**config.mk**
```make
export PLATFORM = ihp-sg13g2
export DESIGN_NAME = mult_dispatcher
export DESIGN_NICKNAME = d
export VERILOG_FILES = /design/src/rtl/mult_pkg.sv /design/src/rtl/mult_operand_fifo.sv /design/src/rtl/mult_dispatcher.sv
export SDC_FILE = /design/constraint.sdc
export NUM_CORES = 1
export LEC_CHECK = 0
export ABC_AREA = 1
export BUFFER_PORTS_ARGS = -buffer_cell sg13g2_buf_1
export CORE_MARGIN = 22
export CORE_UTILIZATION = 44
export DETAILED_ROUTE_END_ITERATION = 8
export PLACE_DENSITY = 0.67
export RECOVER_POWER = 50
export SETUP_SLACK_MARGIN = 0.2
export SLEW_MARGIN = 10
export SYNTH_ARGS = -nofsm -noshare
export SYNTH_HDL_FRONTEND = slang
export SYNTH_SLANG_ARGS = --single-unit
```
**constraint.sdc**
```tcl
create_clock -name clk -period 1.1 [get_ports clk]
set_input_delay 0.22 -clock clk [delete_from_list [all_inputs] [get_ports clk]]
set_output_delay 0.22 -clock clk [all_outputs]
set_load 0.1 [all_outputs]
```
**src/rtl/mult_pkg.sv**
```systemverilog
// Shared definitions for the multiplier operand dispatcher: defaults,
// FSM state encoding and the watchdog counter sizing helper.
package mult_pkg;

    localparam int WIDTH_DEF   = 8;
    localparam int DEPTH_DEF   = 4;
    localparam int TIMEOUT_DEF = 32;

    typedef enum logic [1:0] {
        S_IDLE  = 2'd0,
        S_ISSUE = 2'd1,
        S_WAIT  = 2'd2
    } state_t;

    // Counter must be able to hold the value TIMEOUT itself.
    function automatic int cnt_width(input int timeout);
        return $clog2(timeout + 1);
    endfunction

    localparam int CNT_W_DEF = cnt_width(TIMEOUT_DEF);

endpackage

```
**src/rtl/mult_operand_fifo.sv**
```systemverilog
// Operand-pair FIFO: stores {a, b}, registered occupancy count, full/empty
// flags derived from that count. Pointers wrap naturally (DEPTH is 2^n).
module mult_operand_fifo #(
    parameter int WIDTH = 8,
    parameter int DEPTH = 4
) (
    input  logic                 clk,
    input  logic                 rst_n,
    input  logic                 i_push,
    input  logic [2*WIDTH-1:0]   i_wdata,
    input  logic                 i_pop,
    output logic [2*WIDTH-1:0]   o_rdata,
    output logic                 o_full,
    output logic                 o_empty
);

    localparam int PTR_W = $clog2(DEPTH);
    localparam int CNT_W = $clog2(DEPTH + 1);

    logic [2*WIDTH-1:0] r_mem [DEPTH];
    logic [PTR_W-1:0]   r_wr_ptr;
    logic [PTR_W-1:0]   r_rd_ptr;
    logic [CNT_W-1:0]   r_count;

    logic w_push;
    logic w_pop;

    assign o_full  = (r_count == CNT_W'(DEPTH));
    assign o_empty = (r_count == '0);

    // A full FIFO refuses the push even when a pop frees a slot this cycle.
    assign w_push  = i_push && !o_full;
    assign w_pop   = i_pop && !o_empty;
    assign o_rdata = r_mem[r_rd_ptr];

    always_ff @(posedge clk or negedge rst_n) begin
        if (!rst_n) begin
            r_wr_ptr <= '0;
            r_rd_ptr <= '0;
            r_count  <= '0;
        end else begin
            if (w_push) r_wr_ptr <= r_wr_ptr + 1'b1;
            if (w_pop)  r_rd_ptr <= r_rd_ptr + 1'b1;
            case ({w_push, w_pop})
                2'b10:   r_count <= r_count + 1'b1;
                2'b01:   r_count <= r_count - 1'b1;
                default: r_count <= r_count;
            endcase
        end
    end

    // NOTE: storage is left unreset; the count alone decides which entries are valid.
    always_ff @(posedge clk) begin
        if (w_push) r_mem[r_wr_ptr] <= i_wdata;
    end

endmodule

```
**src/rtl/mult_dispatcher.sv**
```systemverilog
// Serialises operand pairs into a sequential multiplier: FIFO in front, an
// IDLE/ISSUE/WAIT FSM with a watchdog, and a valid/ready result register.
module mult_dispatcher
    import mult_pkg::*;
#(
    parameter int WIDTH   = WIDTH_DEF,
    parameter int DEPTH   = DEPTH_DEF,
    parameter int TIMEOUT = TIMEOUT_DEF
) (
    input  logic                 clk,
    input  logic                 rst_n,
    input  logic                 in_valid,
    output logic                 in_ready,
    input  logic [WIDTH-1:0]     in_a,
    input  logic [WIDTH-1:0]     in_b,
    output logic                 mul_start,
    output logic [WIDTH-1:0]     mul_a,
    output logic [WIDTH-1:0]     mul_b,
    input  logic [2*WIDTH-1:0]   mul_product,
    input  logic                 mul_ready,
    output logic                 out_valid,
    input  logic                 out_ready,
    output logic [2*WIDTH-1:0]   out_product,
    output logic [WIDTH-1:0]     out_a,
    output logic [WIDTH-1:0]     out_b,
    output logic                 busy,
    output logic                 timeout_err
);

    localparam int CNT_W = cnt_width(TIMEOUT);

    state_t               r_state;
    state_t               w_state_nxt;
    logic [CNT_W-1:0]     r_cnt;
    logic [CNT_W-1:0]     w_cnt_inc;
    logic [WIDTH-1:0]     r_mul_a;
    logic [WIDTH-1:0]     r_mul_b;
    logic                 r_out_valid;
    logic [2*WIDTH-1:0]   r_out_product;
    logic [WIDTH-1:0]     r_out_a;
    logic [WIDTH-1:0]     r_out_b;
    logic                 r_timeout_err;

    logic                 w_fifo_full;
    logic                 w_fifo_empty;
    logic [2*WIDTH-1:0]   w_head;
    logic                 w_push;
    logic                 w_pop;
    logic                 w_capture;
    logic                 w_timeout;

    assign w_push = in_valid && !w_fifo_full;

    mult_operand_fifo #(
        .WIDTH (WIDTH),
        .DEPTH (DEPTH)
    ) u_fifo (
        .clk     (clk),
        .rst_n   (rst_n),
        .i_push  (w_push),
        .i_wdata ({in_a, in_b}),
        .i_pop   (w_pop),
        .o_rdata (w_head),
        .o_full  (w_fifo_full),
        .o_empty (w_fifo_empty)
    );

    assign w_cnt_inc = r_cnt + 1'b1;

    always_ff @(posedge clk or negedge rst_n) begin
        if (!rst_n) begin
            r_state <= S_IDLE;
        end else begin
            r_state <= w_state_nxt;
        end
    end

    // NOTE: every signal written here gets a default first so no latch is inferred.
    always_comb begin
        w_state_nxt = r_state;
        w_pop       = 1'b0;
        w_capture   = 1'b0;
        w_timeout   = 1'b0;
        case (r_state)
            S_IDLE: begin
                if (!w_fifo_empty && !r_out_valid) w_state_nxt = S_ISSUE;
            end
            S_ISSUE: begin
                w_pop       = 1'b1;
                w_state_nxt = S_WAIT;
            end
            S_WAIT: begin
                // r_cnt == 0 is the guard cycle: a ready left over from the
                // previous multiply may still be visible there.
                if (r_cnt != '0 && mul_ready) begin
                    w_capture   = 1'b1;
                    w_state_nxt = S_IDLE;
                end else if (w_cnt_inc == CNT_W'(TIMEOUT)) begin
                    w_timeout   = 1'b1;
                    w_state_nxt = S_IDLE;
                end
            end
            default: w_state_nxt = S_IDLE;
        endcase
    end

    // NOTE: sequential state is updated with non-blocking assignments only.
    always_ff @(posedge clk or negedge rst_n) begin
        if (!rst_n) begin
            r_cnt   <= '0;
            r_mul_a <= '0;
            r_mul_b <= '0;
        end else if (r_state == S_ISSUE) begin
            r_cnt   <= '0;
            r_mul_a <= w_head[2*WIDTH-1:WIDTH];
            r_mul_b <= w_head[WIDTH-1:0];
        end else if (r_state == S_WAIT) begin
            r_cnt   <= w_cnt_inc;
        end
    end

    always_ff @(posedge clk or negedge rst_n) begin
        if (!rst_n) begin
            r_out_valid   <= 1'b0;
            r_out_product <= '0;
            r_out_a       <= '0;
            r_out_b       <= '0;
            r_timeout_err <= 1'b0;
        end else begin
            // Capture only happens with the register empty, so no overwrite.
            if (w_capture) begin
                r_out_valid   <= 1'b1;
                r_out_product <= mul_product;
                r_out_a       <= r_mul_a;
                r_out_b       <= r_mul_b;
            end else if (r_out_valid && out_ready) begin
                r_out_valid   <= 1'b0;
            end
            if (w_timeout) r_timeout_err <= 1'b1;
        end
    end

    // Operands are shown straight from the FIFO head during ISSUE so they are
    // valid on the same edge the multiplier samples mul_start.
    assign mul_start   = (r_state == S_ISSUE);
    assign mul_a       = (r_state == S_ISSUE) ? w_head[2*WIDTH-1:WIDTH] : r_mul_a;
    assign mul_b       = (r_state == S_ISSUE) ? w_head[WIDTH-1:0]       : r_mul_b;
    assign in_ready    = !w_fifo_full;
    assign busy        = (r_state != S_IDLE);
    assign out_valid   = r_out_valid;
    assign out_product = r_out_product;
    assign out_a       = r_out_a;
    assign out_b       = r_out_b;
    assign timeout_err = r_timeout_err;

endmodule

```
==> results.sh, run 1 <==
export IMPL_row_count=42
export IMPL_max_cap_viol_count=0
export IMPL_routed_wl_metal4_mm=2.00
export IMPL_overflow=0
export IMPL_vdd_ir_drop_max_mv=18.2
export IMPL_io_buffers=89
export IMPL_cts_sinks=129
export IMPL_crit_type="flip-flop to output port"
export IMPL_synth_cells=620
export IMPL_grt_pass1_wl_mm=39.2
export IMPL_dp_hpwl_mm=14.9
export IMPL_drc=0
export IMPL_die_y_um=204
export IMPL_core_region_area_um2=25400
export IMPL_syn_to_final_growth_pct=57.8
export IMPL_fmax_ghz=0.655
export IMPL_ys_seq_area_share_pct=55.9
export IMPL_dieArea_um2=41800
export IMPL_worstPathRequired_ps=880
export IMPL_gp_congestion=0.559
export IMPL_final_setup_worst_slack_ps=-427
export IMPL_rsz0062_at_grt="true"
export IMPL_violations="fanout limit, setup timing"
export IMPL_post_drt_wl_per_cell_um=30.7
export IMPL_syn_area_per_cell_um2=18.2
export IMPL_multi_input_area_um2=3630
export IMPL_fin_skew_ps=9.27
export IMPL_die_w_um=204
export IMPL_worstPathMaxFanout=8
export IMPL_cp_top_family="compound AO/OA/AOI/OAI gates"
export IMPL_slowest_stage="dfrbpq_2"
export IMPL_wl_metal2_mm=16.0
export IMPL_fillers=969
export IMPL_place_area_um2=12500
export IMPL_dr_wl_metal3_mm=11.8
export IMPL_drv_fanout=1
export IMPL_slew_viol_final=0
export IMPL_worst_slew_pin_slew_ps=276
export IMPL_relSlewSlack_pct=89.0
export IMPL_cts_root_buf="buf_8"
export IMPL_period_minus_slack_ps=1530
export IMPL_vias=5794
export IMPL_arrival_ps=1310
export IMPL_grt_max_degree=17
export IMPL_finalCritPeriodShare_pct=139
export IMPL_seq_area_um2=6400
export IMPL_hold_viol=0
export IMPL_start_util_pct=44.6
export IMPL_ys_seq_elements=129
export IMPL_crit_buf_inv=3
export IMPL_clock_latency_ps=370
export IMPL_h_tree_depth=5
export IMPL_path_common_cell="o21ai_1"
export IMPL_io_pins=90
export IMPL_status="complete, but fails checks"
export IMPL_post_drt_via_cell_ratio=5.97
export IMPL_taps=0
export IMPL_yosysUniqueCellTypes=26
export IMPL_slowest_delay_ps=210
export IMPL_antenna_left=0
export IMPL_synth_area_um2=11300
export IMPL_powerDensity_nw_per_um2=1720
export IMPL_end_kind="output port"
export IMPL_antenna_found_initial=0
export IMPL_leakagePower_nw=710
export IMPL_hp_class="input pin to flip-flop"
export IMPL_final_area_um2=17900
export IMPL_top_layer="Metal5"
export IMPL_setup_viol=75
export IMPL_dr_pass1_iters=4
export IMPL_path_cells="inv_8, buf_8, o21ai_1, o21ai_1, nand2_1, o21ai_1, buf_8"
export IMPL_diodes=0
export IMPL_setup_tns_final_ps=-9680
export IMPL_startpoint_type="flip-flop"
export IMPL_cts_buffer_depth=3
export IMPL_wl_mm=29.8
export IMPL_final_nets=1007
export IMPL_cts_inserted_buffers=49
export IMPL_grt_usage_pct=8.32
export IMPL_cts_tree="done"
export IMPL_path_clk_slew_ps=20
export IMPL_dr_first_iter_drc_count=479
export IMPL_drive_gt1_share_pct=38.4
export IMPL_yosys_warnings=1
export IMPL_grt_pass1_vias=5409
export IMPL_reg2reg_slack_ps=-250
==> synthesized netlist by cell type <==
library cell | n | area (um^2)
and2_1 | 2 | 18.1
nor2_2 | 4 | 43.5
nand2b_1 | 2 | 18.1
nand3_1 | 11 | 99.8
nor4_1 | 1 | 10.9
xor2_1 | 1 | 14.5
inv_1 | 76 | 414
xnor2_1 | 3 | 43.5
buf_1 | 2 | 14.5
dfrbpq_1 | 129 | 6320
nor3_1 | 1 | 9.07
buf_4 | 3 | 43.5
nand4_1 | 2 | 21.8
inv_4 | 3 | 32.7
a21oi_2 | 2 | 29.0
buf_8 | 6 | 142
nand2_1 | 51 | 370
buf_2 | 8 | 72.6
tiehi | 1 | 7.26
a21oi_1 | 21 | 191
nor2b_1 | 1 | 9.07
inv_2 | 2 | 14.5
buf_16 | 18 | 816
o21ai_1 | 167 | 1520
nand2_2 | 82 | 893
nor2_1 | 21 | 152
==> metrics by stage <==
stage	worst slack [ps]	util [%]	cells	hold slack (ps)	power (mW)
finish	-427	70.4	971	46.3	30.8
global route	-508	70.4	971	31.8	31.8
CTS	-403	67.4	932	15.7	29.1
detailed placement	-116	49.1	817	277	19.1
global placement	-56.4	49.1	817	263	18.9
floorplan	-467	-	683	262	17.1
==> tightest hold or removal path, cell delays in order <==
cell	delay [ps]
buf_1	50
inv_1	30
o21ai_1	60
==> cells by family after synthesis <==
group	Yosys count	share of synthesized area [%]
AO/OA/AOI/OAI	190	15.3
XOR/XNOR	4	0.513
buffers and inverters	118	13.7
flip-flops	129	55.9
other	1	0.0641
AND/OR/NAND/NOR	178	14.5
==> registers in the layout, indices dropped and copies added (netlist names), 3 cells and up <==
name and count:
r_mul_a 8, r_cnt 6, out_b 8, out_a 8
u_fifo.r_count 3, u_fifo.r_mem 64, r_mul_b 8, out_product 16
==> area by class of cell <==
type	instances	share of cell area, %
clock inverter	1	0.0305
sequential	129	35.8
timing repair buffer	273	30.0
multi-input combinational	372	20.3
inverter	81	2.75
tie	64	2.60
clock buffer	51	8.50
==> per-layer routing <==
metal   GRT usage [%]  up-vias
Metal1              -     2738
Metal2           21.3     2751
Metal5              0        -
Metal3           12.7      295
Metal4          0.277       10
==> final timing paths <==
| check | start | end | cells past startpoint |
|---|---|---|---|
| worst max-delay path | u_fifo.r_rd_ptr[0] | mul_a[4] | 7 |
| worst max register to register | r_cnt[1] | timeout_err | 11 |
| worst min-delay path | mul_product[3] | out_product[3] | 3 |
| max in group asynchronous | rst_n | r_mul_a[5] | 3 |
| worst min register to register | u_fifo.r_mem[2][9] | u_fifo.r_mem[2][9] | 2 |
| min in group asynchronous | rst_n | out_product[10] | 1 |
==> where the power goes <==
| part | switching [mW] | total [mW] | internal (mW) |
|---|---|---|---|
| combinational | 7.56 | 14.1 | 6.51 |
| sequential | 1.17 | 10.5 | 9.38 |
| clock | 1.84 | 6.17 | 4.33 |
| total | 10.6 | 30.8 | 20.2 |
==> cell usage in the layout (no fill, tap or decap), drive strengths merged <==
cell type / count
tiehi: 64
nand3: 11
nor4: 1
nor2: 25
nor3: 1
dlygate4sd3: 1
nand2: 133
nor2b: 1
o21ai: 167
inv: 82
buf: 323
nand2b: 2
nand4: 2
xor2: 1
and2: 2
a21oi: 23
dfrbpq: 129
xnor2: 3
==> what timing repair did <==
action | CTS | global route
gates cloned | 0 | 0
pin swaps | 25 | 39
endpoints found under the hold margin | 1 | 0
hold buffers | 1 | 0
setup buffers | 62 | 39
setup endpoints to repair | 167 | 179
gates resized for setup | 299 | 62
No activity file was read; power rests on OpenSTA's default activity.
==> run 2: changes to the inputs <==
--- a/config.mk
+++ b/config.mk
@@ -5,12 +5,11 @@
 export SDC_FILE = /design/constraint.sdc
 export NUM_CORES = 1
 export LEC_CHECK = 0
-export ABC_AREA = 1
 export BUFFER_PORTS_ARGS = -buffer_cell sg13g2_buf_1
 export CORE_MARGIN = 22
 export CORE_UTILIZATION = 44
 export DETAILED_ROUTE_END_ITERATION = 8
-export PLACE_DENSITY = 0.67
+export PLACE_DENSITY = 0.68
 export RECOVER_POWER = 50
 export SETUP_SLACK_MARGIN = 0.2
 export SLEW_MARGIN = 10
==> run 2 against run 1 <==
Compared with the run above:
- the run still ends with fanout limit, setup timing unresolved
- combinational power decreased by 11%
- maximum frequency grew 5.6%
- non-clock buffer count down 78
- register-to-register slack gained 170 ps
- first-iteration DRC count is 56% lower
- setup slack gained 81 ps
- global-route usage decreased by 1.4 points
- flip-flop and latch count unchanged
- design area shrank 14%
- sequential share of layout area rose by 5.5 points
- sequential power about the same
- die area down 7.3%
- critical path type unchanged
- highest routed layer is now Metal4
==> results.sh, run 2 <==
export IMPL_status="complete, but fails checks"
export IMPL_violations="fanout limit, setup timing"
export IMPL_ys_seq_area_share_pct=61.6
export IMPL_row_count=40
export IMPL_ys_seq_elements=129
export IMPL_finalCritPeriodShare_pct=131
export IMPL_overflow=0
export IMPL_wl_mm=21.1
export IMPL_dp_hpwl_mm=13.3
export IMPL_path_clk_slew_ps=20
export IMPL_cts_sinks=129
export IMPL_h_tree_depth=5
export IMPL_largest_register_ffs=64
export IMPL_end_kind="output port"
export IMPL_wl_metal2_mm=12.2
export IMPL_antenna_found_initial=0
export IMPL_io_buffers=89
export IMPL_die_y_um=197
export IMPL_rsz0062_at_grt="true"
export IMPL_period_minus_slack_ps=1450
export IMPL_worstPathMaxFanout=4
export IMPL_cts_root_buf="buf_8"
export IMPL_dieArea_um2=38700
export IMPL_dr_wl_metal3_mm=8.49
export IMPL_die_w_um=197
export IMPL_yosys_warnings=1
export IMPL_synth_cells=364
export IMPL_synth_xor_area_share_pct=0.849
export IMPL_synth_comb_area_leader="multiplexers"
export IMPL_diodes=0
export IMPL_crit_type="flip-flop to output port"
export IMPL_switching_share_pct=30.6
export IMPL_cts_hold_buffers=0
export IMPL_cts_buffer_depth=3
export IMPL_grt_pass1_wl_mm=29.8
export IMPL_drc=0
export IMPL_worst_slew_pin_slew_ps=244
export IMPL_regMostFlops="u_fifo.r_mem"
export IMPL_syn_to_final_growth_pct=50.4
export IMPL_io_pins=90
export IMPL_fmax_ghz=0.692
export IMPL_max_cap_viol_count=0
export IMPL_p_clk_share_pct=20.7
export IMPL_worstPathRequired_ps=880
export IMPL_dp_slack_ps=-46.7
export IMPL_grt_max_degree=17
export IMPL_cts_tree="done"
export IMPL_setup_viol=57
export IMPL_hold_viol=0
export IMPL_taps=0
export IMPL_fin_skew_ps=12.5
export IMPL_final_core_util_pct=66.9
export IMPL_routed_wl_metal4_um=405
export IMPL_clock_latency_ps=370
export IMPL_drv_fanout=1
export IMPL_place_area_um2=11800
export IMPL_drive_gt1_share_pct=32.6
export IMPL_dr_first_iter_drc_count=212
export IMPL_final_nets=685
export IMPL_final_setup_worst_slack_ps=-346
export IMPL_post_drt_via_cell_ratio=5.89
export IMPL_grt_pass1_vias=4033
export IMPL_synth_ff_type="dfrbpq_1"
export IMPL_synth_most_common_cell="dfrbpq_1"
export IMPL_layout_commonest_cell="buf_1"
export IMPL_arrival_ps=1230
export IMPL_intPower_mw=20.4
export IMPL_power_share_sequential_pct=36.6
export IMPL_powerDensity_nw_per_um2=1900
export IMPL_synth_top_area_share_pct=61.6
export IMPL_synth_commonest_cells="dfrbpq_1, mux2_1, mux4_1"
export IMPL_dr_pass1_iters=4
export IMPL_final_area_um2=15400
export IMPL_synth_area_um2=10300
export IMPL_p_sw_mw=8.96
export IMPL_yosys_mux_area_fraction_pct=26.5
export IMPL_gp_congestion=0.568
export IMPL_final_cell_mix="buf_1, mux2_1, dfrbpq_1"
export IMPL_power_frac_comb_pct=42.7
export IMPL_start_util_pct=44.5
export IMPL_yosysUniqueCellTypes=32
export IMPL_relSlewSlack_pct=90.3
export IMPL_synthTopCellsByArea="dfrbpq_1, mux2_1, mux4_1, buf_8, buf_16"
export IMPL_leakagePower_nw=670
export IMPL_vias=3819
export IMPL_synth_simple_area_share_pct=4.31
export IMPL_grt_usage_pct=6.88
export IMPL_vdd_ir_drop_max_mv=24.4
export IMPL_synth_compound_area_share_pct=1.57
export IMPL_cts_inserted_buffers=49
export IMPL_syn_area_per_cell_um2=28.2
export IMPL_hp_class="input pin to flip-flop"
export IMPL_startpoint_type="flip-flop"
export IMPL_post_drt_wl_per_cell_um=32.5
export IMPL_power_mw=29.3
export IMPL_antenna_left=0
export IMPL_slew_viol_final=0
export IMPL_core_region_area_um2=23100
export IMPL_yosys_area_top_type="dfrbpq_1"
-- run 2: cell types whose count changed after synthesis, sizes merged, moves of 16 or more --
cell,before,now
mux2,0,116
a21oi,23,3
inv,81,8
mux4,0,16
nand2,133,11
o21ai,167,7
-- run 2: worst paths after layout --
check	startpoint	endpoint	slack [ps]	cells past startpoint
max in group asynchronous	rst_n	out_product[4]	450	3
max reg2reg	r_state[1]	out_b[0]	-80	7
min	mul_product[4]	out_product[4]	60	2
min reg2reg	u_fifo.r_mem[2][7]	u_fifo.r_mem[2][7]	320	1
max	u_fifo.r_rd_ptr[0]	mul_a[4]	-350	4
min in group asynchronous	rst_n	r_mul_b[3]	270	2
-- run 2: final cells by class --
class,count,area [um^2]
timing repair buffer,195,3500
clock inverter,1,5.44
tie,64,464
sequential,129,6380
inverter,8,72.6
clock buffer,50,1510
multi-input combinational,201,3510
fill,929,7640
-- run 2: metal layers --
metal   GRT usage, %  up-vias  part of all wire, %
Metal1             -     1937                    -
Metal2          18.1     1806                   58
Metal3          10.2       76                   40
Metal4        0.0922        0                  1.9
Metal5             0        -                    0
-- run 2: cells by family after synthesis --
family	after synthesis
muxes	132
DFF	129
and+or+nand+nor	48
buffers and inverters	33
AOI/OAI and AO/OA	15
xor gates and xnor gates	6
other	1
-- run 2: critical path, cell delays in order, from the launching register on --
cell      delay, ps
dfrbpq_2        230
buf_2           110
mux4_1          240
mux2_2          170
buf_8           120
-- run 2: repair_timing --
item | CTS | global route
pin swaps | 13 | 15
endpoints found under the setup margin | 170 | 163
setup buffers | 28 | 26
resized for setup | 166 | 42
-- run 2: stage by stage --
stage	instances	hold slack, ps	TNS, ps
3_5_place_dp	543	272	-447
5_1_grt	648	34.2	-14410
3_3_place_gp	543	261	-378
6_report	648	56.3	-7450
2_1_floorplan	427	287	0
4_1_cts	622	36.5	-5550
-- run 2: power by group through the flow --
stage | clock network, mW | registers, mW | logic, mW
final | 6.06 | 10.7 | 12.5
after detailed placement | 0 | 10.4 | 9.71
after global routing | 6.34 | 10.9 | 13.0
after CTS | 6.08 | 10.7 | 11.6
after global placement | 0 | 10.4 | 9.58
after floorplan | 0 | 12.0 | 5.84
